### config.mk
export PLATFORM = ihp-sg13g2
export DESIGN_NAME = mdu_iter
export DESIGN_NICKNAME = d
export VERILOG_FILES = /design/src/rtl/mdu_iter.sv
export SDC_FILE = /design/constraint.sdc
export NUM_CORES = 1
export LEC_CHECK = 0
export CAP_MARGIN = 20
export CORE_ASPECT_RATIO = 1.2
export CORE_UTILIZATION = 37
export CTS_BUF_LIST = sg13g2_buf_8
export DETAILED_ROUTE_END_ITERATION = 10
export DONT_BUFFER_PORTS = 1
export GPL_TIMING_DRIVEN = 0
export PLACE_DENSITY_LB_ADDON = 0.2
export SLEW_MARGIN = 15
export SYNTH_ARGS = -nofsm -noshare
export SYNTH_HDL_FRONTEND = slang
export SYNTH_SLANG_ARGS = --single-unit
### constraint.sdc
create_clock -name clk -period 3.4 [get_ports clk]
set_input_delay 0.51 -clock clk [delete_from_list [all_inputs] [get_ports clk]]
set_output_delay 0.51 -clock clk [all_outputs]
set_load 0.01 [all_outputs]
### src/rtl/mdu_iter.sv
// Iterative multiply/divide unit holding the HI/LO registers.
// One radix-2 step per cycle over WIDTH cycles, then a sign-fix cycle.
// Operands are reduced to magnitudes at start and the result sign is restored in FIX.

module mdu_iter #(
    parameter int unsigned WIDTH = 32
) (
    input  logic             clk,
    input  logic             rst,
    input  logic             start,
    input  logic [2:0]       op,
    input  logic [WIDTH-1:0] rs,
    input  logic [WIDTH-1:0] rt,
    output logic             busy,
    output logic             done,
    output logic [WIDTH-1:0] hi,
    output logic [WIDTH-1:0] lo
);

    localparam int unsigned CntW = (WIDTH > 1) ? $clog2(WIDTH) : 1;
    localparam logic [CntW-1:0] LastCnt = CntW'(WIDTH - 1);

    localparam logic [2:0] OpMult  = 3'd0;
    localparam logic [2:0] OpMultu = 3'd1;
    localparam logic [2:0] OpDiv   = 3'd2;
    localparam logic [2:0] OpDivu  = 3'd3;
    localparam logic [2:0] OpMthi  = 3'd4;
    localparam logic [2:0] OpMtlo  = 3'd5;

    typedef enum logic [1:0] {
        StIdle,
        StCalc,
        StFix
    } state_e;

    state_e               state_q;
    logic [CntW-1:0]      cnt_q;
    // Multiply: {partial product, remaining multiplier bits}.
    // Divide:   {partial remainder, dividend bits shifting into quotient}.
    logic [2*WIDTH-1:0]   acc_q;
    logic [WIDTH-1:0]     opnd_q;   // multiplicand or divisor magnitude
    logic [WIDTH-1:0]     rs_q;     // raw dividend, returned in HI on divide by zero
    logic                 is_mul_q;
    logic                 neg_q;    // product / quotient negative
    logic                 rneg_q;   // remainder negative (dividend sign)
    logic                 div0_q;
    logic [WIDTH-1:0]     hi_q;
    logic [WIDTH-1:0]     lo_q;
    logic                 busy_q;
    logic                 done_q;

    logic                 is_mul_op;
    logic                 is_div_op;
    logic                 is_signed_op;
    logic                 a_neg;
    logic                 b_neg;
    logic [WIDTH-1:0]     a_mag;
    logic [WIDTH-1:0]     b_mag;
    logic [WIDTH:0]       mul_sum;
    logic [2*WIDTH-1:0]   mul_next;
    logic [WIDTH:0]       div_shift;
    logic [WIDTH:0]       div_diff;
    logic [2*WIDTH-1:0]   div_next;
    logic [2*WIDTH-1:0]   prod_fix;
    logic [WIDTH-1:0]     quo_fix;
    logic [WIDTH-1:0]     rem_fix;

    // Operation decode and operand magnitudes for the start edge.
    always_comb begin
        is_mul_op    = (op == OpMult) || (op == OpMultu);
        is_div_op    = (op == OpDiv) || (op == OpDivu);
        is_signed_op = (op == OpMult) || (op == OpDiv);
        a_neg        = is_signed_op & rs[WIDTH-1];
        b_neg        = is_signed_op & rt[WIDTH-1];
        a_mag        = a_neg ? (~rs + 1'b1) : rs;
        b_mag        = b_neg ? (~rt + 1'b1) : rt;
    end

    // One shift-add and one restoring shift-subtract step, plus the final sign fix.
    always_comb begin
        mul_sum   = {1'b0, acc_q[2*WIDTH-1:WIDTH]} + (acc_q[0] ? {1'b0, opnd_q} : '0);
        mul_next  = {mul_sum, acc_q[WIDTH-1:1]};
        div_shift = {acc_q[2*WIDTH-1:WIDTH], acc_q[WIDTH-1]};
        div_diff  = div_shift - {1'b0, opnd_q};
        // Borrow out means the divisor did not fit: keep the shifted remainder.
        div_next  = div_diff[WIDTH]
                  ? {div_shift[WIDTH-1:0], acc_q[WIDTH-2:0], 1'b0}
                  : {div_diff[WIDTH-1:0], acc_q[WIDTH-2:0], 1'b1};
        prod_fix  = neg_q ? (~acc_q + 1'b1) : acc_q;
        quo_fix   = neg_q ? (~acc_q[WIDTH-1:0] + 1'b1) : acc_q[WIDTH-1:0];
        rem_fix   = rneg_q ? (~acc_q[2*WIDTH-1:WIDTH] + 1'b1) : acc_q[2*WIDTH-1:WIDTH];
    end

    // Control FSM, datapath registers and registered outputs.
    always_ff @(posedge clk) begin
        if (rst) begin
            state_q  <= StIdle;
            cnt_q    <= '0;
            acc_q    <= '0;
            opnd_q   <= '0;
            rs_q     <= '0;
            is_mul_q <= 1'b0;
            neg_q    <= 1'b0;
            rneg_q   <= 1'b0;
            div0_q   <= 1'b0;
            hi_q     <= '0;
            lo_q     <= '0;
            busy_q   <= 1'b0;
            done_q   <= 1'b0;
        end else begin
            done_q <= 1'b0;
            case (state_q)
                StIdle: begin
                    if (start) begin
                        if (is_mul_op || is_div_op) begin
                            state_q  <= StCalc;
                            busy_q   <= 1'b1;
                            cnt_q    <= '0;
                            acc_q    <= {{WIDTH{1'b0}}, (is_mul_op ? b_mag : a_mag)};
                            opnd_q   <= is_mul_op ? a_mag : b_mag;
                            rs_q     <= rs;
                            is_mul_q <= is_mul_op;
                            neg_q    <= a_neg ^ b_neg;
                            rneg_q   <= a_neg;
                            div0_q   <= is_div_op && (rt == '0);
                        end else if (op == OpMthi) begin
                            hi_q <= rs;
                        end else if (op == OpMtlo) begin
                            lo_q <= rs;
                        end
                    end
                end
                StCalc: begin
                    acc_q <= is_mul_q ? mul_next : div_next;
                    cnt_q <= cnt_q + 1'b1;
                    if (cnt_q == LastCnt) begin
                        state_q <= StFix;
                    end
                end
                StFix: begin
                    if (is_mul_q) begin
                        hi_q <= prod_fix[2*WIDTH-1:WIDTH];
                        lo_q <= prod_fix[WIDTH-1:0];
                    end else if (div0_q) begin
                        hi_q <= rs_q;
                        lo_q <= '1;
                    end else begin
                        hi_q <= rem_fix;
                        lo_q <= quo_fix;
                    end
                    done_q  <= 1'b1;
                    busy_q  <= 1'b0;
                    state_q <= StIdle;
                end
                default: begin
                    state_q <= StIdle;
                end
            endcase
        end
    end

    assign busy = busy_q;
    assign done = done_q;
    assign hi   = hi_q;
    assign lo   = lo_q;

endmodule

### ihp-sg13g2_excerpts/config.mk
# Some lines of ihp-sg13g2/config.mk
# A value set with ?= is a default, which the design's own settings replace.
export DONT_USE_CELLS += \
sg13g2_lgcp_1 \
sg13g2_sighold \
sg13g2_slgcp_1 \
sg13g2_dfrbp_2
export MIN_ROUTING_LAYER    ?= Metal2
export MAX_ROUTING_LAYER    ?= Metal5
### ihp-sg13g2_excerpts/tech.lef
# Some lines of ihp-sg13g2/lef/sg13g2_tech.lef
LAYER Metal2
  TYPE ROUTING ;
  DIRECTION VERTICAL ;
  PITCH 0.48 ;
  WIDTH 0.20 ;
END Metal2
LAYER Metal3
  TYPE ROUTING ;
  DIRECTION HORIZONTAL ;
  PITCH 0.42 ;
  WIDTH 0.20 ;
END Metal3
LAYER Metal4
  TYPE ROUTING ;
  DIRECTION VERTICAL ;
  PITCH 0.48 ;
  WIDTH 0.20 ;
END Metal4
LAYER Metal5
  TYPE ROUTING ;
  DIRECTION HORIZONTAL ;
  PITCH 0.42 ;
  WIDTH 0.20 ;
END Metal5
# Some lines of ihp-sg13g2/lef/sg13g2_stdcell.lef
SITE CoreSite
  CLASS CORE ;
  SIZE 0.48 BY 3.78 ;
END CoreSite
### ihp-sg13g2_excerpts/setRC.tcl
# Some lines of ihp-sg13g2/setRC.tcl
# kohm/um and pF/um, for estimates until the routed wires are extracted.
set_layer_rc -layer Metal2 -resistance 2.53519E-03 -capacitance 1.69121E-04
set_layer_rc -layer Metal3 -resistance 1.54329E-03 -capacitance 1.82832E-04
set_layer_rc -layer Metal4 -resistance 6.31424E-04 -capacitance 1.66454E-04
set_layer_rc -layer Metal5 -resistance 6.84051E-04 -capacitance 8.57431E-05
set_wire_rc -signal -resistance 2.07259E-03 -capacitance 1.73072E-04
set_wire_rc -clock -resistance 2.48603E-03 -capacitance 1.44812E-04
### ihp-sg13g2_excerpts/cells.lib
/* An excerpt, not the whole library; the values are those that the flow read. It holds, for a
   selection of cell families, the type with the most total area after synthesis of the first run.
   It also covers part of the worst setup path after synthesis of the first run. Some of that path's
   arcs have their delay table, in full. Further tables are examples, with their first few index
   points only. Other cells, attributes and tables are omitted. */
/* ihp-sg13g2/lib/sg13g2_stdcell_typ_1p20V_25C.lib */
library (sg13g2_stdcell_typ_1p20V_25C) {
  delay_model : table_lookup;
  capacitive_load_unit (1,pf);
  leakage_power_unit : "1pW";
  time_unit : "1ns";
  voltage_unit : "1V";
  nom_temperature : 25;
  nom_voltage : 1.2;
  operating_conditions (sg13g2_stdcell_typ_1p20V_25C) {
    process : 1;
    temperature : 25;
    voltage : 1.2;
  }
  lu_table_template (TIMING_DELAY_7x7ds1) {
    variable_1 : input_net_transition;
    variable_2 : total_output_net_capacitance;
  }
  power_lut_template (passive_POWER_7x1ds1) {
    variable_1 : input_transition_time;
  }
  cell (sg13g2_a21oi_1) {
    area : 9.072;
    cell_leakage_power : 114.477;
    pin (Y) {
      direction : "output";
      function : "!((A1*A2)+B1)";
      max_capacitance : 0.3;
    }
    pin (A1) {
      direction : "input";
      capacitance : 0.00301392;
      rise_capacitance : 0.00298592;
      fall_capacitance : 0.00304192;
    }
    pin (A2) {
      direction : "input";
      capacitance : 0.00304949;
      rise_capacitance : 0.00309582;
      fall_capacitance : 0.00300316;
    }
    pin (B1) {
      direction : "input";
      capacitance : 0.00287829;
      rise_capacitance : 0.0029488;
      fall_capacitance : 0.00280779;
    }
  }
  cell (sg13g2_buf_2) {
    area : 9.072;
    pin (X) {
      direction : "output";
      function : "A";
      max_capacitance : 0.6;
      timing () {
        related_pin : "A";
        timing_sense : positive_unate;
        timing_type : combinational;
        cell_rise (TIMING_DELAY_7x7ds1) {
          index_1 ("0.0186, 0.0966, 0.174, 0.3294, 0.6408, 1.263, 2.5074");
          index_2 ("0.001, 0.0468, 0.078, 0.1296, 0.216, 0.36, 0.6");
          values ( \
            "0.0560683, 0.126202, 0.169967, 0.241918, 0.362315, 0.562233, 0.895548", \
            "0.0935084, 0.164723, 0.20844, 0.280341, 0.400506, 0.601202, 0.934418", \
            "0.117733, 0.190429, 0.234213, 0.306203, 0.42641, 0.626761, 0.960431", \
            "0.152792, 0.229717, 0.272788, 0.344359, 0.46425, 0.664215, 0.997503", \
            "0.200937, 0.287749, 0.330368, 0.401223, 0.520785, 0.719891, 1.05289", \
            "0.26609, 0.368462, 0.411913, 0.48229, 0.601108, 0.800279, 1.13212", \
            "0.354724, 0.48041, 0.528316, 0.600564, 0.719995, 0.917843, 1.24889" \
          );
        }
      }
    }
    pin (A) {
      direction : "input";
      capacitance : 0.00261926;
      rise_capacitance : 0.002663;
      fall_capacitance : 0.00257552;
    }
  }
  cell (sg13g2_dfrbpq_1) {
    area : 48.9888;
    cell_leakage_power : 510.516;
    pin (Q) {
      direction : "output";
      function : "IQ";
      max_capacitance : 0.3;
    }
    pin (CLK) {
      direction : "input";
      capacitance : 0.00276968;
      rise_capacitance : 0.00296935;
      fall_capacitance : 0.00253673;
      internal_power () {
        rise_power (passive_POWER_7x1ds1) {
          index_1 ("0.0186, 0.0966, 0.174");
          values ( \
            "0.0110468, 0.0106605, 0.0106869" \
          );
        }
      }
    }
    pin (D) {
      direction : "input";
      capacitance : 0.00141962;
      rise_capacitance : 0.00140953;
      fall_capacitance : 0.00142972;
    }
    pin (RESET_B) {
      direction : "input";
      capacitance : 0.00508666;
      rise_capacitance : 0.00509659;
      fall_capacitance : 0.00507838;
    }
    ff (IQ,IQN) {
      clear : "RESET_B'";
      clocked_on : "CLK";
      next_state : "D";
    }
  }
  cell (sg13g2_nor2_1) {
    area : 7.2576;
    cell_leakage_power : 82.9235;
    pin (Y) {
      direction : "output";
      function : "!(A+B)";
      max_capacitance : 0.3;
      timing () {
        related_pin : "A";
        timing_sense : negative_unate;
        timing_type : combinational;
        cell_fall (TIMING_DELAY_7x7ds1) {
          index_1 ("0.0186, 0.0966, 0.174, 0.3294, 0.6408, 1.263, 2.5074");
          index_2 ("0.001, 0.0234, 0.039, 0.0648, 0.108, 0.18, 0.3");
          values ( \
            "0.025147, 0.0766595, 0.111257, 0.168277, 0.263659, 0.422567, 0.687349", \
            "0.0514367, 0.123247, 0.160424, 0.218452, 0.313842, 0.472716, 0.7375", \
            "0.0665129, 0.158645, 0.202051, 0.265063, 0.362905, 0.521918, 0.786488", \
            "0.0866908, 0.21205, 0.267323, 0.343777, 0.45335, 0.618683, 0.883989", \
            "0.113926, 0.290583, 0.365769, 0.466, 0.602317, 0.793894, 1.07699", \
            "0.148626, 0.400171, 0.507214, 0.64446, 0.829718, 1.07396, 1.41199", \
            "0.191444, 0.541828, 0.697173, 0.897456, 1.15292, 1.49153, 1.93182" \
          );
        }
      }
    }
    pin (A) {
      direction : "input";
      capacitance : 0.00304068;
      rise_capacitance : 0.00301218;
      fall_capacitance : 0.00306918;
    }
    pin (B) {
      direction : "input";
      capacitance : 0.00291906;
      rise_capacitance : 0.00299277;
      fall_capacitance : 0.00284534;
    }
  }
  cell (sg13g2_xnor2_1) {
    area : 14.5152;
    cell_leakage_power : 194.767;
    pin (Y) {
      direction : "output";
      function : "!(A^B)";
      max_capacitance : 0.3;
    }
    pin (A) {
      direction : "input";
      capacitance : 0.00562179;
      rise_capacitance : 0.00565498;
      fall_capacitance : 0.0055886;
    }
    pin (B) {
      direction : "input";
      capacitance : 0.00508831;
      rise_capacitance : 0.00510961;
      fall_capacitance : 0.00506701;
    }
  }
}
Yosys cells after proc, flatten, opt, wreduce, memory -nomap -nowiden
Cells that the tools add are included.
{ "classes": {"add_sub_neg": 8, "n_eq_ne": 15, "n_mux": 37, "n_bitwise": 8, "reduce_logical": 16} }
{ "ops": {"columns": ["operator", "n"], "rows": [
  ["$mux 32", 18],
  ["$mux 64", 5],
  ["$add 32x1->32 const B", 4],
  ["$not 32->32", 4],
  ["$pmux 32 s2", 2],
  ["$pmux 64 s2", 1],
  ["$add 64x1->64 const B", 1],
  ["$not 64->64", 1],
  ["$add 32x32->33", 1],
  ["$sub 33x32->33", 1],
  ["$logic_not 32->1", 1],
  ["$ne 2x2->1 const B", 7],
  ["$reduce_and 3->1", 4],
  ["$mux 5", 2],
  ["$pmux 5 s2", 1],
  ["$eq 3x2->1 const B", 2],
  ["$eq 3x3->1 const B", 2],
  ["$mux 2", 3],
  ["$add 5x1->5 const B", 1],
  ["$eq 5x5->1 const B", 1],
  ["$reduce_and 5->1", 1],
  ["$logic_or 1x1->1", 4],
  ["$pmux 2 s2", 1],
  ["$reduce_and 4->1", 1],
  ["other kinds (11)", 15]
]} }
{ "word_totals": {"reg_bits": 205, "output_inout_bits": 66, "word_cells": 97} }

Depth between registers and ports, before layout
Gate-level depths: netlist of the first run.
{ "depth": {"ltp_word": 8, "ltp_mapped": 21, "mapped_depth_nobuf": 14} }

Worst setup path before layout of the first run
No wires, ideal clock.
{ "synth_timing": {"path_type": "input -> register", "from": "input rs[0]", "to": "register acc_q[29]", "setup_ns": 0.122, "arrival_ns": 2.421, "path_slack_ns": 0.857, "path_stages": 17, "path_cell_list": "buf_2 > nor4_2 > and4_1 > buf_2 > and4_1 > buf_2 > and4_1 > nand2_2 > nor4_2 > nand4_1 > nor2_1 > nor2_1 > xnor2_1 > mux2_1 > o21ai_1 > o21ai_1 > nor2_1"} }
{ "synth_via": {"elab_chain_cells": 7} }
{ "synth_rtl": {"columns": ["element", "line", "rtl"], "rows": [
  ["from (decl)", "12", "input logic [WIDTH-1:0] rs,"],
  ["$not 32->32", "75", "a_mag = a_neg ? (~rs + 1'b1) : rs;"],
  ["$add 32x1->32", "75", null],
  ["$mux 32", "75", null],
  ["$mux 32", "119", "acc_q <= {{WIDTH{1'b0}}, (is_mul_op ? b_mag : a_mag)};"],
  ["$mux 64", "115", "if (is_mul_op || is_div_op) begin"],
  ["$mux 64", "114", "if (start) begin"],
  ["$pmux 64 s2", "112", "case (state_q)"],
  ["to (signal assigned)", "119", null],
  ["to (signal assigned)", "134", "acc_q <= is_mul_q ? mul_next : div_next;"],
  ["to (decl)", "40", "logic [2*WIDTH-1:0] acc_q;"]
]} }
Every way passes these cells. The select of a mux whose other input is x is not followed.
A chain may end at the register's enable or synchronous reset.

Final worst setup path of the first run
{ "layout_timing": {"from": "register acc_q[2]", "to": "register hi_q[6], in the netlist hi[6]"} }
{ "layout_via": {"elab_chain_cells": 5} }
{ "layout_rtl": {"columns": ["element", "line", "rtl"], "rows": [
  ["$not 64->64", "89", "prod_fix = neg_q ? (~acc_q + 1'b1) : acc_q;"],
  ["$add 64x1->64", "89", null],
  ["$mux 64", "89", null],
  ["$mux 32", "141", "if (is_mul_q) begin"],
  ["$pmux 32 s2", "112", null],
  ["to (signal assigned)", "142", "hi_q <= prod_fix[2*WIDTH-1:WIDTH];"],
  ["to (signal assigned)", "145", "hi_q <= rs_q;"],
  ["to (signal assigned)", "148", "hi_q <= rem_fix;"],
  ["to (decl)", "47", "logic [WIDTH-1:0] hi_q;"]
]} }
Every way passes these cells.

Cells and area after synthesis of the first run, for the excerpt's cell types
{ "synth_cells_by_type": {"columns": ["lib_cell", "n", "area_um2"], "rows": [
  ["dfrbpq_1", 205, 10042.7],
  ["a21oi_1", 332, 3011.9],
  ["xnor2_1", 186, 2699.8],
  ["nor2_1", 365, 2649.0],
  ["buf_2", 76, 689.5],
  ["types not in the excerpt (33)", 1756, 16682.7],
  ["total", 2920, 35775.6]
]} }

Slew, load and delay along the worst setup path after synthesis of the first run
No wires, ideal clock.
{ "synth_path_start": {"path_type": "input -> register", "input_arrival_ns": 0.5100} }
{ "synth_arcs": {"columns": ["lib_cell", "arc", "edge_in_out", "in_slew_ns", "load_cap_pF", "arc_delay_ns"], "rows": [
  ["buf_2", "A to X", "fall to fall", 0.0000, 0.0237, 0.0828],
  ["nor4_2", "A to Y", "fall to rise", 0.0482, 0.0081, 0.1637],
  ["and4_1", "C to X", "rise to rise", 0.1335, 0.0027, 0.1805],
  ["buf_2", "A to X", "rise to rise", 0.0386, 0.0087, 0.0775],
  ["and4_1", "D to X", "rise to rise", 0.0306, 0.0027, 0.1501],
  ["buf_2", "A to X", "rise to rise", 0.0379, 0.0115, 0.0815],
  ["and4_1", "C to X", "rise to rise", 0.0361, 0.0090, 0.1716],
  ["nand2_2", "B to Y", "rise to fall", 0.0619, 0.0169, 0.0840],
  ["nor4_2", "C to Y", "fall to rise", 0.0660, 0.0122, 0.1733],
  ["nand4_1", "C to Y", "rise to fall", 0.1681, 0.0057, 0.1611],
  ["nor2_1", "B to Y", "fall to rise", 0.1105, 0.0092, 0.1150],
  ["nor2_1", "A to Y", "rise to fall", 0.1068, 0.0051, 0.0670],
  ["xnor2_1", "B to Y", "fall to fall", 0.0435, 0.0056, 0.1010],
  ["mux2_1", "A1 to X", "fall to fall", 0.0568, 0.0032, 0.1197],
  ["o21ai_1", "A2 to Y", "fall to rise", 0.0365, 0.0033, 0.0816],
  ["o21ai_1", "B1 to Y", "rise to fall", 0.0759, 0.0028, 0.0548],
  ["nor2_1", "B to Y", "fall to rise", 0.0447, 0.0014, 0.0456]
]} }
{ "synth_capture": {"arrival_ns": 2.4207, "required_ns": 3.2778, "path_slack_ns": 0.8570} }

==> results of run 1 <==
report_power, final:
part | internal [mW] | switching (mW) | total (mW)
Combinational | 0.679 | 1.22 | 1.90
Clock | 0.744 | 0.732 | 1.48
Sequential | 3.40 | 0.0368 | 3.44
kinds of logic (layout without fill, tap and decap cells):
family / count (synthesis) / in the layout / synth area share (%)
flops: 205 / 205 / 28.1
buf+inv: 483 / 769 / 11.1
compound gates: 742 / 742 / 20.4
other cells: 1 / 205 / 0.0203
simple gates: 1201 / 1201 / 28.3
xor+xnor: 252 / 252 / 10.2
mux: 36 / 36 / 1.83
path summary, 6_finish.rpt:
kind	startpoint	end	slack (ns)	cells after the start
worst max-delay path	acc_q[2]	hi[6]	0.02	21
worst min-delay path	rs[9]	rs_q[9]	0.30	2
worst max register to register	acc_q[2]	hi[6]	0.02	21
worst min register to register	rs_q[29]	rs_q[29]	0.30	2
state kept, by name (all words and copies together) (netlist names), 2 cells and up:
signal and flops:
acc_q 64, opnd_q 32, state_q 2, rs_q 32, cnt_q 5, hi 32
lo 32
layout make-up:
type                    instances  share of cell area [%]
plain buffers                 384                    8.54
clock buffers                  34                    2.00
clock inverters                 7                  0.0995
inverters                      96                    1.32
multi-input cells            2231                    54.4
flip-flops and latches        205                    25.0
tie cells                     205                    3.71
repair buffers                248                    4.95
synthesized netlist by cell type, types with 11 or more instances:
cell type | count | area, µm²
sg13g2_inv_1 | 93 | 506
sg13g2_nand3b_1 | 14 | 178
sg13g2_nor3_1 | 96 | 871
sg13g2_nor3_2 | 11 | 180
sg13g2_buf_4 | 22 | 319
sg13g2_xor2_1 | 66 | 958
sg13g2_a221oi_1 | 67 | 973
sg13g2_xnor2_1 | 186 | 2700
sg13g2_or3_1 | 14 | 178
sg13g2_a21o_1 | 22 | 279
sg13g2_nor2_1 | 365 | 2650
sg13g2_buf_8 | 18 | 425
sg13g2_nor4_1 | 22 | 240
sg13g2_nor2b_1 | 35 | 318
sg13g2_or2_1 | 29 | 263
sg13g2_a21oi_1 | 332 | 3010
sg13g2_nand3_1 | 67 | 608
sg13g2_and3_1 | 17 | 216
sg13g2_nand4_1 | 24 | 261
sg13g2_buf_2 | 76 | 689
sg13g2_and2_1 | 58 | 526
sg13g2_o21ai_1 | 251 | 2280
sg13g2_mux2_1 | 36 | 653
sg13g2_nand2_1 | 350 | 2540
sg13g2_dfrbpq_1 | 205 | 10000
sg13g2_a22oi_1 | 68 | 738
sg13g2_or4_1 | 16 | 232
sg13g2_buf_1 | 270 | 1960
sg13g2_nand2b_1 | 65 | 590
layer usage:
metal | up-vias | track usage (%) | wire length (µm) | share of wire (%)
Metal2 | 10991 | 33.7 | 58400 | 45
Metal3 | 1586 | 19.3 | 51500 | 39
Metal4 | 67 | 4.41 | 20700 | 16
Metal5 | - | 0 | 180 | 0.14
Metal1 | 10704 | - | - | -
worst max-delay path, stage by stage (launching register included):
cell and delay, ns:
sg13g2_dfrbpq_1 0.18, sg13g2_buf_8 0.07, sg13g2_or4_1 0.23, sg13g2_nor4_2 0.18, sg13g2_nand4_1 0.14, sg13g2_buf_4 0.11, sg13g2_nor4_2 0.24, sg13g2_nand3b_1 0.21
sg13g2_buf_4 0.13, sg13g2_or4_1 0.21, sg13g2_buf_8 0.09, sg13g2_buf_2 0.11, sg13g2_nor3_2 0.10, sg13g2_buf_8 0.11, sg13g2_buf_8 0.08, sg13g2_buf_4 0.14
sg13g2_a21oi_1 0.09, sg13g2_xnor2_1 0.09, sg13g2_a21oi_1 0.08, sg13g2_o21ai_1 0.41, sg13g2_nor2_1 0.11, sg13g2_nor3_1 0.10
cells in the final DEF, fill, tap and decap left out, drive strengths merged, types with 16 or more instances in the layout:
master  netlist  final
nor3        107    107
a221oi       67     67
nand3        67     67
buf         387    666
and2         58     58
xnor2       186    186
nor2        366    366
and3         17     17
nand2       352    352
nor2b        36     36
mux2         36     36
or2          29     29
dfrbpq      205    205
a21oi       334    334
or4          16     16
xor2         66     66
nand2b       65     65
o21ai       251    251
nand4        24     24
tiehi         1    205
a21o         22     22
a22oi        68     68
nor4         28     28
inv          96    103
stage by stage:
stage	utilization, %	setup WS, ns
after CTS	41.9	0.00427
after global placement	39.1	-0.000307
after detailed placement	40.8	-1.41
after floorplan	-	0.857
final	42.1	0.0208
after global routing	42.1	-0.0507
timing repair:
action,4_1_cts,5_1_grt
resized for setup,27,22
endpoints found under the setup margin,52,33
setup buffers,13,17
pin swaps,15,15
==> flow_summary.html, run 1 <==
<table>
<tr><th>Metric</th><th>Value</th></tr>
<tr><th colspan="2">GRT</th></tr>
<tr><td>First-pass GRT wire length</td><td>182,000 µm</td></tr>
<tr><td>Largest net degree at the start of global routing</td><td>11</td></tr>
<tr><td>Overflow left after global routing</td><td>0</td></tr>
<tr><td>GRT Util Overall</td><td>13.9%</td></tr>
<tr><td>Number of antenna violations at the first check in global routing</td><td>0</td></tr>
<tr><td>Number of global-route vias before repair</td><td>21,686</td></tr>
<tr><th colspan="2">Worst setup path</th></tr>
<tr><td>Required time reported for the critical path endpoint</td><td>3.56 ns</td></tr>
<tr><td>Nature of the critical path endpoint</td><td>flip-flop</td></tr>
<tr><td>Critical path startpoint category</td><td>flip-flop</td></tr>
<tr><td>Crit path DAT</td><td>3.54 ns</td></tr>
<tr><td>Critical-path maximum fanout</td><td>8</td></tr>
<tr><td>Type of the setup path with the least slack</td><td>reg2reg</td></tr>
<tr><th colspan="2">Power and ir drop</th></tr>
<tr><td>Leakage</td><td>3560 nW</td></tr>
<tr><td>Maximum resistive drop on vdd</td><td>0.00431 V</td></tr>
<tr><td>Pwr per Cell Area</td><td>170 nW/µm²</td></tr>
<tr><td>Overall power of the completed layout</td><td>6.82 mW</td></tr>
<tr><th colspan="2">Clocking</th></tr>
<tr><td>Root buffer cell</td><td>sg13g2_buf_8</td></tr>
<tr><td>Clock tree sinks</td><td>205</td></tr>
<tr><td>Maximum root-to-sink buffer count</td><td>3</td></tr>
<tr><td>Skew-Pair Late Insertion Delay</td><td>0.32 ns</td></tr>
<tr><td>Post-cts hold buffer count</td><td>0</td></tr>
<tr><td>Clock tree from TritonCTS</td><td>built</td></tr>
<tr><td>Clock-pin slew on the worst setup and hold paths</td><td>0.04 ns</td></tr>
<tr><td>CTS Buf Count</td><td>32</td></tr>
<tr><td>CTS H-tree lvls</td><td>2</td></tr>
<tr><th colspan="2">Floorplan</th></tr>
<tr><td>Core Rows</td><td>89</td></tr>
<tr><td>Starting Density</td><td>37.6%</td></tr>
<tr><td>Width of the die</td><td>319 µm</td></tr>
<tr><td>Die Area</td><td>120,000 µm²</td></tr>
<tr><td>N_taps</td><td>0</td></tr>
<tr><td>Core area</td><td>95,300 µm²</td></tr>
<tr><td>Boundary Pins</td><td>136</td></tr>
<tr><td>Die Span Y</td><td>376 µm</td></tr>
<tr><th colspan="2">Drt</th></tr>
<tr><td>Total wire length</td><td>131,000 µm</td></tr>
<tr><td>Starting DRC count in detailed routing</td><td>2,451</td></tr>
<tr><td>Per-cell via count in the routed design</td><td>6.85</td></tr>
<tr><td>Initial DRT Pass Iterations</td><td>5</td></tr>
<tr><td>Residual DRC</td><td>0</td></tr>
<tr><td>Total number of vias</td><td>23,348</td></tr>
<tr><td>WL/cell</td><td>38.3 µm</td></tr>
<tr><td>Antenna Violating Nets Remaining</td><td>0</td></tr>
<tr><th colspan="2">Place</th></tr>
<tr><td>Global placer's final weighted congestion</td><td>0.565</td></tr>
<tr><td>Placed instance area</td><td>38,800 µm²</td></tr>
<tr><td>Number of placed cells counting well taps</td><td>3,340</td></tr>
<tr><td>Buffers on Ports</td><td>0</td></tr>
<tr><td>Post-DP HPWL</td><td>110,000 µm</td></tr>
<tr><th colspan="2">STA</th></tr>
<tr><td>Total of endpoints with negative setup slack in the final report</td><td>0</td></tr>
<tr><td>Worst hold-check slack</td><td>0.302 ns</td></tr>
<tr><td>Count of final hold-check violations</td><td>0</td></tr>
<tr><td>Clock skew</td><td>0.0232 ns</td></tr>
<tr><td>Worst slew margin relative to its limit</td><td>67.8%</td></tr>
<tr><td>Final Slew Violations</td><td>0</td></tr>
<tr><td>Total Neg Setup Slack</td><td>0 ns</td></tr>
<tr><td>Peak Freq</td><td>296 MHz</td></tr>
<tr><td>Slew at the pin with the worst max-slew slack</td><td>0.808 ns</td></tr>
<tr><td>Min cycle time layout</td><td>3.38 ns</td></tr>
<tr><td>Pins over their fanout limit</td><td>0</td></tr>
<tr><td>Setup repair after global routing missed its margin</td><td>true</td></tr>
<tr><td>Share of the clock period used by the worst path after layout</td><td>99.4%</td></tr>
<tr><th colspan="2">Outcome</th></tr>
<tr><td>Outcome</td><td>complete, no violations</td></tr>
<tr><th colspan="2">Layout</th></tr>
<tr><td>Area of the multi-input gates</td><td>21,800 µm²</td></tr>
<tr><td>Non-Filler Cell Area, Final</td><td>40,100 µm²</td></tr>
<tr><td>Fraction of final layout cells sized beyond drive strength 1</td><td>6.16%</td></tr>
<tr><td>Final Non-Filler Cells</td><td>3,410</td></tr>
<tr><td>Count of fill cells added during filler insertion</td><td>6,271</td></tr>
<tr><td>Post-layout nets</td><td>3,473</td></tr>
<tr><td>Register area</td><td>10,000 µm²</td></tr>
<tr><td>Synthesis-to-finish area growth</td><td>12.2%</td></tr>
<tr><td>Ant diodes</td><td>0</td></tr>
<tr><th colspan="2">Synth</th></tr>
<tr><td>Number of library cell types mapped by synthesis</td><td>38</td></tr>
<tr><td>Mapped Cells</td><td>2,920</td></tr>
<tr><td>Number of synthesized register bits</td><td>205</td></tr>
<tr><td>Synthesized area per cell</td><td>12.3 µm²</td></tr>
<tr><td>YS warnings</td><td>1</td></tr>
<tr><td>Sequential-to-total area share from yosys stat</td><td>28.1%</td></tr>
<tr><td>Dominant synthesized flop cell</td><td>sg13g2_dfrbpq_1</td></tr>
<tr><td>Cell Area, Synth</td><td>35,800 µm²</td></tr>
<tr><th colspan="2">Run</th></tr>
<tr><td>Number of max-cap violations</td><td>0</td></tr>
<tr><th colspan="2">Min path</th></tr>
<tr><td>Class of the tightest hold or removal check</td><td>in2reg</td></tr>
</table>
Power figures use the tool's default switching activity.
==> run 2, diff against run 1 <==
--- a/config.mk
+++ b/config.mk
@@ -7,12 +7,12 @@
 export LEC_CHECK = 0
 export CAP_MARGIN = 20
 export CORE_ASPECT_RATIO = 1.2
+export CORE_MARGIN = 17
 export CORE_UTILIZATION = 37
 export CTS_BUF_LIST = sg13g2_buf_8
 export DETAILED_ROUTE_END_ITERATION = 10
 export DONT_BUFFER_PORTS = 1
 export GPL_TIMING_DRIVEN = 0
-export PLACE_DENSITY_LB_ADDON = 0.2
 export SLEW_MARGIN = 15
 export SYNTH_ARGS = -nofsm -noshare
 export SYNTH_HDL_FRONTEND = slang
==> run 2 against run 1 <==
  * First-iteration DRC count down 0.98%
  * Sequential share of layout area up 0.078 points
  * Wire length fell by 4.7%
  * Largest cell class unchanged
==> flow_summary.html, run 2 (synthesis results as in run 1) <==
<table>
<tr><th>Metric</th><th>Value</th></tr>
<tr><th colspan="2">GRT</th></tr>
<tr><td>Number of antenna violations at the first check in global routing</td><td>0</td></tr>
<tr><td>Number of global-route vias before repair</td><td>21,335</td></tr>
<tr><td>Overflow left after global routing</td><td>0</td></tr>
<tr><td>Largest net degree at the start of global routing</td><td>11</td></tr>
<tr><td>First-pass GRT wire length</td><td>174,000 µm</td></tr>
<tr><td>GRT Util Overall</td><td>13.2%</td></tr>
<tr><th colspan="2">Clocking</th></tr>
<tr><td>Skew-Pair Late Insertion Delay</td><td>0.31 ns</td></tr>
<tr><td>Clock tree from TritonCTS</td><td>built</td></tr>
<tr><td>Post-cts hold buffer count</td><td>0</td></tr>
<tr><td>Root buffer cell</td><td>sg13g2_buf_8</td></tr>
<tr><td>Clock-pin slew on the worst setup and hold paths</td><td>0.04 ns</td></tr>
<tr><td>Clock tree sinks</td><td>205</td></tr>
<tr><td>CTS Buf Count</td><td>31</td></tr>
<tr><td>Maximum root-to-sink buffer count</td><td>3</td></tr>
<tr><td>CTS H-tree lvls</td><td>2</td></tr>
<tr><th colspan="2">Worst setup path</th></tr>
<tr><td>Register-to-Register Setup Slack</td><td>0.08 ns</td></tr>
<tr><td>Critical path startpoint category</td><td>flip-flop</td></tr>
<tr><td>Crit path DAT</td><td>3.47 ns</td></tr>
<tr><td>Nature of the critical path endpoint</td><td>flip-flop</td></tr>
<tr><td>Reg-to-Reg End</td><td>hi[6]</td></tr>
<tr><td>Crit path from</td><td>acc_q[0]</td></tr>
<tr><td>Critical-path maximum fanout</td><td>8</td></tr>
<tr><td>Required time reported for the critical path endpoint</td><td>3.55 ns</td></tr>
<tr><td>Type of the setup path with the least slack</td><td>reg2reg</td></tr>
<tr><td>Length in cells of the worst reg-to-reg path</td><td>21</td></tr>
<tr><td>R2r startpoint</td><td>acc_q[0]</td></tr>
<tr><th colspan="2">STA</th></tr>
<tr><td>Pins over their fanout limit</td><td>0</td></tr>
<tr><td>Final Slew Violations</td><td>0</td></tr>
<tr><td>Worst slew margin relative to its limit</td><td>71.1%</td></tr>
<tr><td>Min cycle time layout</td><td>3.32 ns</td></tr>
<tr><td>Share of the clock period used by the worst path after layout</td><td>97.5%</td></tr>
<tr><td>Setup repair after global routing missed its margin</td><td>true</td></tr>
<tr><td>Total of endpoints with negative setup slack in the final report</td><td>0</td></tr>
<tr><td>Clock skew</td><td>0.0195 ns</td></tr>
<tr><td>Slew at the pin with the worst max-slew slack</td><td>0.724 ns</td></tr>
<tr><td>Peak Freq</td><td>302 MHz</td></tr>
<tr><td>Count of final hold-check violations</td><td>0</td></tr>
<tr><th colspan="2">Run</th></tr>
<tr><td>Number of max-cap violations</td><td>0</td></tr>
<tr><th colspan="2">Min path</th></tr>
<tr><td>Startpoint of the tightest hold check path</td><td>cnt_q[2]</td></tr>
<tr><td>Hold path depth</td><td>2</td></tr>
<tr><td>Hold path endpoint</td><td>cnt_q[2]</td></tr>
<tr><td>Class of the tightest hold or removal check</td><td>reg2reg</td></tr>
<tr><th colspan="2">Floorplan</th></tr>
<tr><td>Die Span Y</td><td>375 µm</td></tr>
<tr><td>Die Area</td><td>119,000 µm²</td></tr>
<tr><td>Width of the die</td><td>318 µm</td></tr>
<tr><td>Boundary Pins</td><td>136</td></tr>
<tr><td>N_taps</td><td>0</td></tr>
<tr><td>Core area</td><td>95,300 µm²</td></tr>
<tr><td>Core Rows</td><td>89</td></tr>
<tr><td>Starting Density</td><td>37.6%</td></tr>
<tr><th colspan="2">Drt</th></tr>
<tr><td>Total wire length</td><td>125,000 µm</td></tr>
<tr><td>Per-cell via count in the routed design</td><td>6.87</td></tr>
<tr><td>Initial DRT Pass Iterations</td><td>8</td></tr>
<tr><td>WL/cell</td><td>36.7 µm</td></tr>
<tr><td>Total number of vias</td><td>23,321</td></tr>
<tr><td>Starting DRC count in detailed routing</td><td>2,427</td></tr>
<tr><td>Antenna Violating Nets Remaining</td><td>0</td></tr>
<tr><td>Residual DRC</td><td>0</td></tr>
<tr><th colspan="2">Power and ir drop</th></tr>
<tr><td>Maximum resistive drop on vdd</td><td>0.00411 V</td></tr>
<tr><td>Pwr per Cell Area</td><td>168 nW/µm²</td></tr>
<tr><td>Leakage</td><td>3570 nW</td></tr>
<tr><th colspan="2">Layout</th></tr>
<tr><td>Fraction of final layout cells sized beyond drive strength 1</td><td>6.04%</td></tr>
<tr><td>Ant diodes</td><td>0</td></tr>
<tr><td>Non-Filler Cell Area, Final</td><td>40,000 µm²</td></tr>
<tr><td>Biggest register</td><td>acc_q</td></tr>
<tr><td>Most common cell after layout, fill and taps aside</td><td>sg13g2_buf_1</td></tr>
<tr><td>Number of flip-flops under the largest register name</td><td>64</td></tr>
<tr><td>Post-layout nets</td><td>3,462</td></tr>
<tr><td>Utilization after layout</td><td>42.0%</td></tr>
<tr><td>Synthesis-to-finish area growth</td><td>11.8%</td></tr>
<tr><td>Commonest non-fill, non-tap cells in the layout</td><td>sg13g2_buf_1, sg13g2_nor2_1, sg13g2_nand2_1</td></tr>
<tr><td>Count of fill cells added during filler insertion</td><td>6,241</td></tr>
<tr><th colspan="2">Place</th></tr>
<tr><td>Buffers on Ports</td><td>0</td></tr>
<tr><td>Placed instance area</td><td>38,800 µm²</td></tr>
<tr><td>Global placer's final weighted congestion</td><td>0.588</td></tr>
<tr><td>Post-DP HPWL</td><td>105,000 µm</td></tr>
<tr><th colspan="2">Outcome</th></tr>
<tr><td>Outcome</td><td>complete, no violations</td></tr>
</table>
[run 2: cell types whose count changed in the layout (fill, tap and decap cells not counted), moves of 2 or more]
| cell | previous run | this run |
|---|---|---|
| sg13g2_nor3_2 | 14 | 12 |
| sg13g2_inv_1 | 98 | 95 |
| sg13g2_buf_1 | 493 | 483 |
| sg13g2_buf_4 | 24 | 22 |
| sg13g2_nor3_1 | 93 | 95 |
[run 2: layer usage]
| layer | track usage, % | routed length [µm] |
|---|---|---|
| Metal3 | 18.5 | 49000 |
| Metal2 | 31.6 | 54000 |
| Metal4 | 4.68 | 21100 |
| Metal5 | 0 | 525 |
[run 2: critical path, cell delays in order, from the launching register on]
cell	delay, ns
sg13g2_dfrbpq_1	0.18
sg13g2_buf_8	0.10
sg13g2_or4_1	0.21
sg13g2_buf_8	0.09
sg13g2_nor4_2	0.18
sg13g2_nand4_1	0.15
sg13g2_buf_4	0.12
sg13g2_nor4_2	0.19
sg13g2_nand3b_1	0.18
sg13g2_buf_4	0.12
sg13g2_or4_1	0.18
sg13g2_buf_8	0.10
sg13g2_nor3_2	0.11
sg13g2_buf_8	0.12
sg13g2_buf_8	0.08
sg13g2_buf_2	0.17
sg13g2_a21oi_1	0.11
sg13g2_xnor2_1	0.09
sg13g2_a21oi_1	0.08
sg13g2_o21ai_1	0.40
sg13g2_nor2_1	0.12
sg13g2_nor3_1	0.10
[run 2: worst max path at each step]
stage | end | slack [ns] | depth (start not counted)
6_report | hi[6] | 0.08 | 21
4_1_cts | hi[1] | 0.008 | 23
3_3_place_gp | hi[1] | 0.1 | 21
5_1_grt | hi[1] | -0.03 | 22
2_1_floorplan | acc_q[29] | 0.86 | 17
3_5_place_dp | lo[1] | -1.28 | 22
[run 2: cell type report]
cell class / count / area, µm² / area share [%]
inverters: 96 / 530 / 1.32
tie cells: 205 / 1490 / 3.72
clock buffers: 33 / 778 / 1.95
plain buffers: 386 / 3470 / 8.68
flip-flops and latches: 205 / 10000 / 25.1
clock inverters: 3 / 16.3 / 0.0408
repair buffers: 236 / 1870 / 4.68
multi-input cells: 2231 / 21800 / 54.5
[run 2: timing repair]
action,in CTS,in global routing
endpoints found under the setup margin,46,34
gates resized for setup,21,25
pin swaps,9,16
setup buffers,3,15
[run 2: power by group]
| group | internal, mW | switching [mW] |
|---|---|---|
| combinational | 0.675 | 1.20 |
| sequential | 3.40 | 0.0360 |
| clock | 0.718 | 0.697 |
[run 2: metrics by stage]
| step | setup TNS [ns] | setup WS (ns) | cells | hold WS (ns) | power [mW] |
|---|---|---|---|---|---|
| 3_3_place_gp | 0 | 0.0992 | 3124 | 0.280 | 5.15 |
| 5_1_grt | -0.0587 | -0.0333 | 3395 | 0.280 | 6.96 |
| 6_report | 0 | 0.0834 | 3395 | 0.286 | 6.73 |
| 3_5_place_dp | -26.63 | -1.28 | 3340 | 0.284 | 5.26 |
| 2_1_floorplan | 0 | 0.857 | 3124 | 0.266 | 4.70 |
| 4_1_cts | 0 | 0.00759 | 3379 | 0.292 | 6.65 |
==> run 3, diff against run 2 <==
--- a/config.mk
+++ b/config.mk
@@ -6,8 +6,8 @@
 export NUM_CORES = 1
 export LEC_CHECK = 0
 export CAP_MARGIN = 20
-export CORE_ASPECT_RATIO = 1.2
-export CORE_MARGIN = 17
+export CORE_ASPECT_RATIO = 1.4
+export CORE_MARGIN = 18
 export CORE_UTILIZATION = 37
 export CTS_BUF_LIST = sg13g2_buf_8
 export DETAILED_ROUTE_END_ITERATION = 10
==> run 3 against run 2 <==
  * Sequential cell count unchanged
  * Global-route usage is 0.31 points higher
  * Critical path depth did not move
  * Hold slack gained 0.0091 ns
  * Maximum frequency is 1.5% lower
  * Non-clock buffer count increased by 10
  * Final cell count up 0.27%
  * Sequential share of layout area shrank 0.059 points
  * Register-to-register slack worse by 0.05 ns
  * Critical endpoint unchanged
  * Largest power group unchanged
  * Highest routed layer unchanged
==> flow_summary.html, run 3 (synthesis results as in run 1) <==
<table>
<tr><th>Metric</th><th>Value</th></tr>
<tr><th colspan="2">Outcome</th></tr>
<tr><td>Outcome</td><td>complete, no violations</td></tr>
<tr><th colspan="2">STA</th></tr>
<tr><td>Pins over their fanout limit</td><td>0</td></tr>
<tr><td>Total of endpoints with negative setup slack in the final report</td><td>0</td></tr>
<tr><td>Worst slew margin relative to its limit</td><td>64.9%</td></tr>
<tr><td>Final Slew Violations</td><td>0</td></tr>
<tr><td>Clock skew</td><td>0.0203 ns</td></tr>
<tr><td>Total Neg Setup Slack</td><td>0 ns</td></tr>
<tr><td>Count of final hold-check violations</td><td>0</td></tr>
<tr><td>PnR worst setup slack</td><td>0.0321 ns</td></tr>
<tr><td>Setup repair after global routing missed its margin</td><td>true</td></tr>
<tr><td>Slew at the pin with the worst max-slew slack</td><td>0.880 ns</td></tr>
<tr><td>Peak Freq</td><td>297 MHz</td></tr>
<tr><td>Share of the clock period used by the worst path after layout</td><td>99.1%</td></tr>
<tr><td>Min cycle time layout</td><td>3.37 ns</td></tr>
<tr><th colspan="2">Floorplan</th></tr>
<tr><td>Boundary Pins</td><td>136</td></tr>
<tr><td>Die Span Y</td><td>404 µm</td></tr>
<tr><td>Core Rows</td><td>97</td></tr>
<tr><td>Die Area</td><td>121,000 µm²</td></tr>
<tr><td>Starting Density</td><td>37.2%</td></tr>
<tr><td>Width of the die</td><td>299 µm</td></tr>
<tr><td>Core area</td><td>96,300 µm²</td></tr>
<tr><td>N_taps</td><td>0</td></tr>
<tr><th colspan="2">Worst setup path</th></tr>
<tr><td>Critical Path, Cell by Cell</td><td>buf_4 &gt; or4_1 &gt; buf_8 &gt; nor4_2 &gt; nand4_1 &gt; buf_4 &gt; nor4_2 &gt; nand3b_1 &gt; buf_4 &gt; or4_1 &gt; buf_8 &gt; buf_1 &gt; nor3_2 &gt; buf_8 &gt; buf_8 &gt; a21oi_1 &gt; xnor2_1 &gt; a21oi_1 &gt; o21ai_1 &gt; nor2_2 &gt; nor3_2</td></tr>
<tr><td>Critical-path maximum fanout</td><td>8</td></tr>
<tr><td>Delay of the slowest cell on the worst path</td><td>0.47 ns</td></tr>
<tr><td>Gate family responsible for the most delay along the worst path</td><td>simple AND/OR/NAND/NOR gates</td></tr>
<tr><td>Sum of buffers and inverters on the critical path</td><td>8</td></tr>
<tr><td>R2r startpoint</td><td>acc_q[1]</td></tr>
<tr><td>Crit-path most repeated cell</td><td>sg13g2_buf_8</td></tr>
<tr><td>Crit path DAT</td><td>3.53 ns</td></tr>
<tr><td>Slowest stage cell on the critical path</td><td>sg13g2_o21ai_1</td></tr>
<tr><td>Nature of the critical path endpoint</td><td>flip-flop</td></tr>
<tr><td>Length in cells of the worst reg-to-reg path</td><td>21</td></tr>
<tr><td>Register-to-Register Setup Slack</td><td>0.03 ns</td></tr>
<tr><td>Required time reported for the critical path endpoint</td><td>3.56 ns</td></tr>
<tr><td>Critical path startpoint category</td><td>flip-flop</td></tr>
<tr><td>Reg-to-Reg End</td><td>hi[6]</td></tr>
<tr><td>Type of the setup path with the least slack</td><td>reg2reg</td></tr>
<tr><th colspan="2">GRT</th></tr>
<tr><td>First-pass GRT wire length</td><td>178,000 µm</td></tr>
<tr><td>Overflow left after global routing</td><td>0</td></tr>
<tr><td>Number of antenna violations at the first check in global routing</td><td>4</td></tr>
<tr><td>GRT Util Overall</td><td>13.5%</td></tr>
<tr><td>Largest net degree at the start of global routing</td><td>11</td></tr>
<tr><td>Number of global-route vias before repair</td><td>21,050</td></tr>
<tr><th colspan="2">Clocking</th></tr>
<tr><td>Clock tree sinks</td><td>205</td></tr>
<tr><td>CTS Buf Count</td><td>31</td></tr>
<tr><td>Skew-Pair Late Insertion Delay</td><td>0.31 ns</td></tr>
<tr><td>Root buffer cell</td><td>sg13g2_buf_8</td></tr>
<tr><td>CTS H-tree lvls</td><td>2</td></tr>
<tr><td>Clock-pin slew on the worst setup and hold paths</td><td>0.04 ns</td></tr>
<tr><td>Maximum root-to-sink buffer count</td><td>3</td></tr>
<tr><td>Clock tree from TritonCTS</td><td>built</td></tr>
<tr><th colspan="2">Layout</th></tr>
<tr><td>Area of the multi-input gates</td><td>21,800 µm²</td></tr>
<tr><td>Count of fill cells added during filler insertion</td><td>6,342</td></tr>
<tr><td>Register area</td><td>10,000 µm²</td></tr>
<tr><td>Most common cell after layout, fill and taps aside</td><td>sg13g2_buf_1</td></tr>
<tr><td>Ant diodes</td><td>0</td></tr>
<tr><td>Synthesis-to-finish area growth</td><td>12.1%</td></tr>
<tr><td>Fraction of final layout cells sized beyond drive strength 1</td><td>6.20%</td></tr>
<tr><td>Biggest register</td><td>acc_q</td></tr>
<tr><td>Post-layout nets</td><td>3,472</td></tr>
<tr><td>Number of flip-flops under the largest register name</td><td>64</td></tr>
<tr><td>Commonest non-fill, non-tap cells in the layout</td><td>sg13g2_buf_1, sg13g2_nor2_1, sg13g2_nand2_1</td></tr>
<tr><th colspan="2">Min path</th></tr>
<tr><td>Class of the tightest hold or removal check</td><td>reg2reg</td></tr>
<tr><td>Hold path endpoint</td><td>cnt_q[2]</td></tr>
<tr><td>Hold path depth</td><td>2</td></tr>
<tr><td>Startpoint of the tightest hold check path</td><td>cnt_q[2]</td></tr>
<tr><th colspan="2">Drt</th></tr>
<tr><td>Residual DRC</td><td>0</td></tr>
<tr><td>Starting DRC count in detailed routing</td><td>2,752</td></tr>
<tr><td>Per-cell via count in the routed design</td><td>6.91</td></tr>
<tr><td>Total wire length</td><td>128,000 µm</td></tr>
<tr><td>Initial DRT Pass Iterations</td><td>5</td></tr>
<tr><td>Total number of vias</td><td>23,511</td></tr>
<tr><td>Antenna Violating Nets Remaining</td><td>0</td></tr>
<tr><td>WL/cell</td><td>37.7 µm</td></tr>
<tr><th colspan="2">Run</th></tr>
<tr><td>Number of max-cap violations</td><td>0</td></tr>
<tr><th colspan="2">Power and ir drop</th></tr>
<tr><td>Pwr per Cell Area</td><td>169 nW/µm²</td></tr>
<tr><td>Leakage</td><td>3620 nW</td></tr>
<tr><td>Maximum resistive drop on vdd</td><td>0.0101 V</td></tr>
<tr><th colspan="2">Place</th></tr>
<tr><td>Buffers on Ports</td><td>0</td></tr>
<tr><td>Place WS</td><td>-1.53 ns</td></tr>
<tr><td>Global placer's final weighted congestion</td><td>0.582</td></tr>
<tr><td>Post-DP HPWL</td><td>109,000 µm</td></tr>
</table>
-- run 3: per-layer routing --
layer / up-vias / wire, µm / global-route usage (%)
Metal5: - / 336 / 0
Metal4: 100 / 27700 / 6.77
Metal3: 1835 / 44600 / 16.5
Metal2: 10875 / 55700 / 33.2
Metal1: 10701 / - / -
-- run 3: worst reg2reg max path, delay by kind of cell (launching register included) --
kind,cells,stage delay [ns]
buf+inv,8,0.79
xor+xnor,1,0.09
flops,1,0.17
compound gates,3,0.63
simple gates,9,1.52
-- run 3: metrics by stage --
stage / power [mW] / cells / hold slack [ns] / cell area (µm²) / utilization, %
floorplan: 4.70 / 3124 / 0.266 / 37300 / -
global placement: 5.15 / 3124 / 0.284 / 37300 / 38.7
detailed placement: 5.27 / 3340 / 0.289 / 38800 / 40.3
CTS: 6.67 / 3382 / 0.284 / 39800 / 41.3
global route: 6.98 / 3404 / 0.272 / 40100 / 41.6
finish: 6.76 / 3404 / 0.295 / 40100 / 41.6
-- run 3: final cells by class --
class                           instances  area share, %
Timing Repair Buffer                  246           4.86
Buffer                                386           8.66
Sequential cell                       205           25.0
Clock inverter                          2         0.0317
Clock buffer                           33           1.94
Inverter                               96           1.32
Multi-Input combinational cell       2231           54.4
Tie cell                              205           3.71
-- run 3: report_power, final --
part	internal [mW]	switching, mW
sequential	3.40	0.0342
combinational	0.679	1.21
clock	0.718	0.710
total	4.80	1.96
-- run 3: how the worst max path moves through the flow --
| stage | end | depth (start not counted) | start | slack (ns) |
|---|---|---|---|---|
| floorplan | acc_q[29] | 17 | rs[0] | 0.86 |
| global placement | hi[1] | 21 | acc_q[0] | 0.04 |
| detailed placement | lo[1] | 22 | acc_q[0] | -1.53 |
| CTS | hi[1] | 23 | acc_q[0] | 0.003 |
| global route | hi[1] | 22 | acc_q[2] | -0.08 |
| finish | hi[6] | 21 | acc_q[1] | 0.03 |
-- run 3: what timing repair did --
action | 4_1_cts | 5_1_grt
pin swaps | 12 | 17
endpoints found under the setup margin | 50 | 30
hold buffers | 0 | 0
setup buffers | 7 | 21
resized for setup | 27 | 28
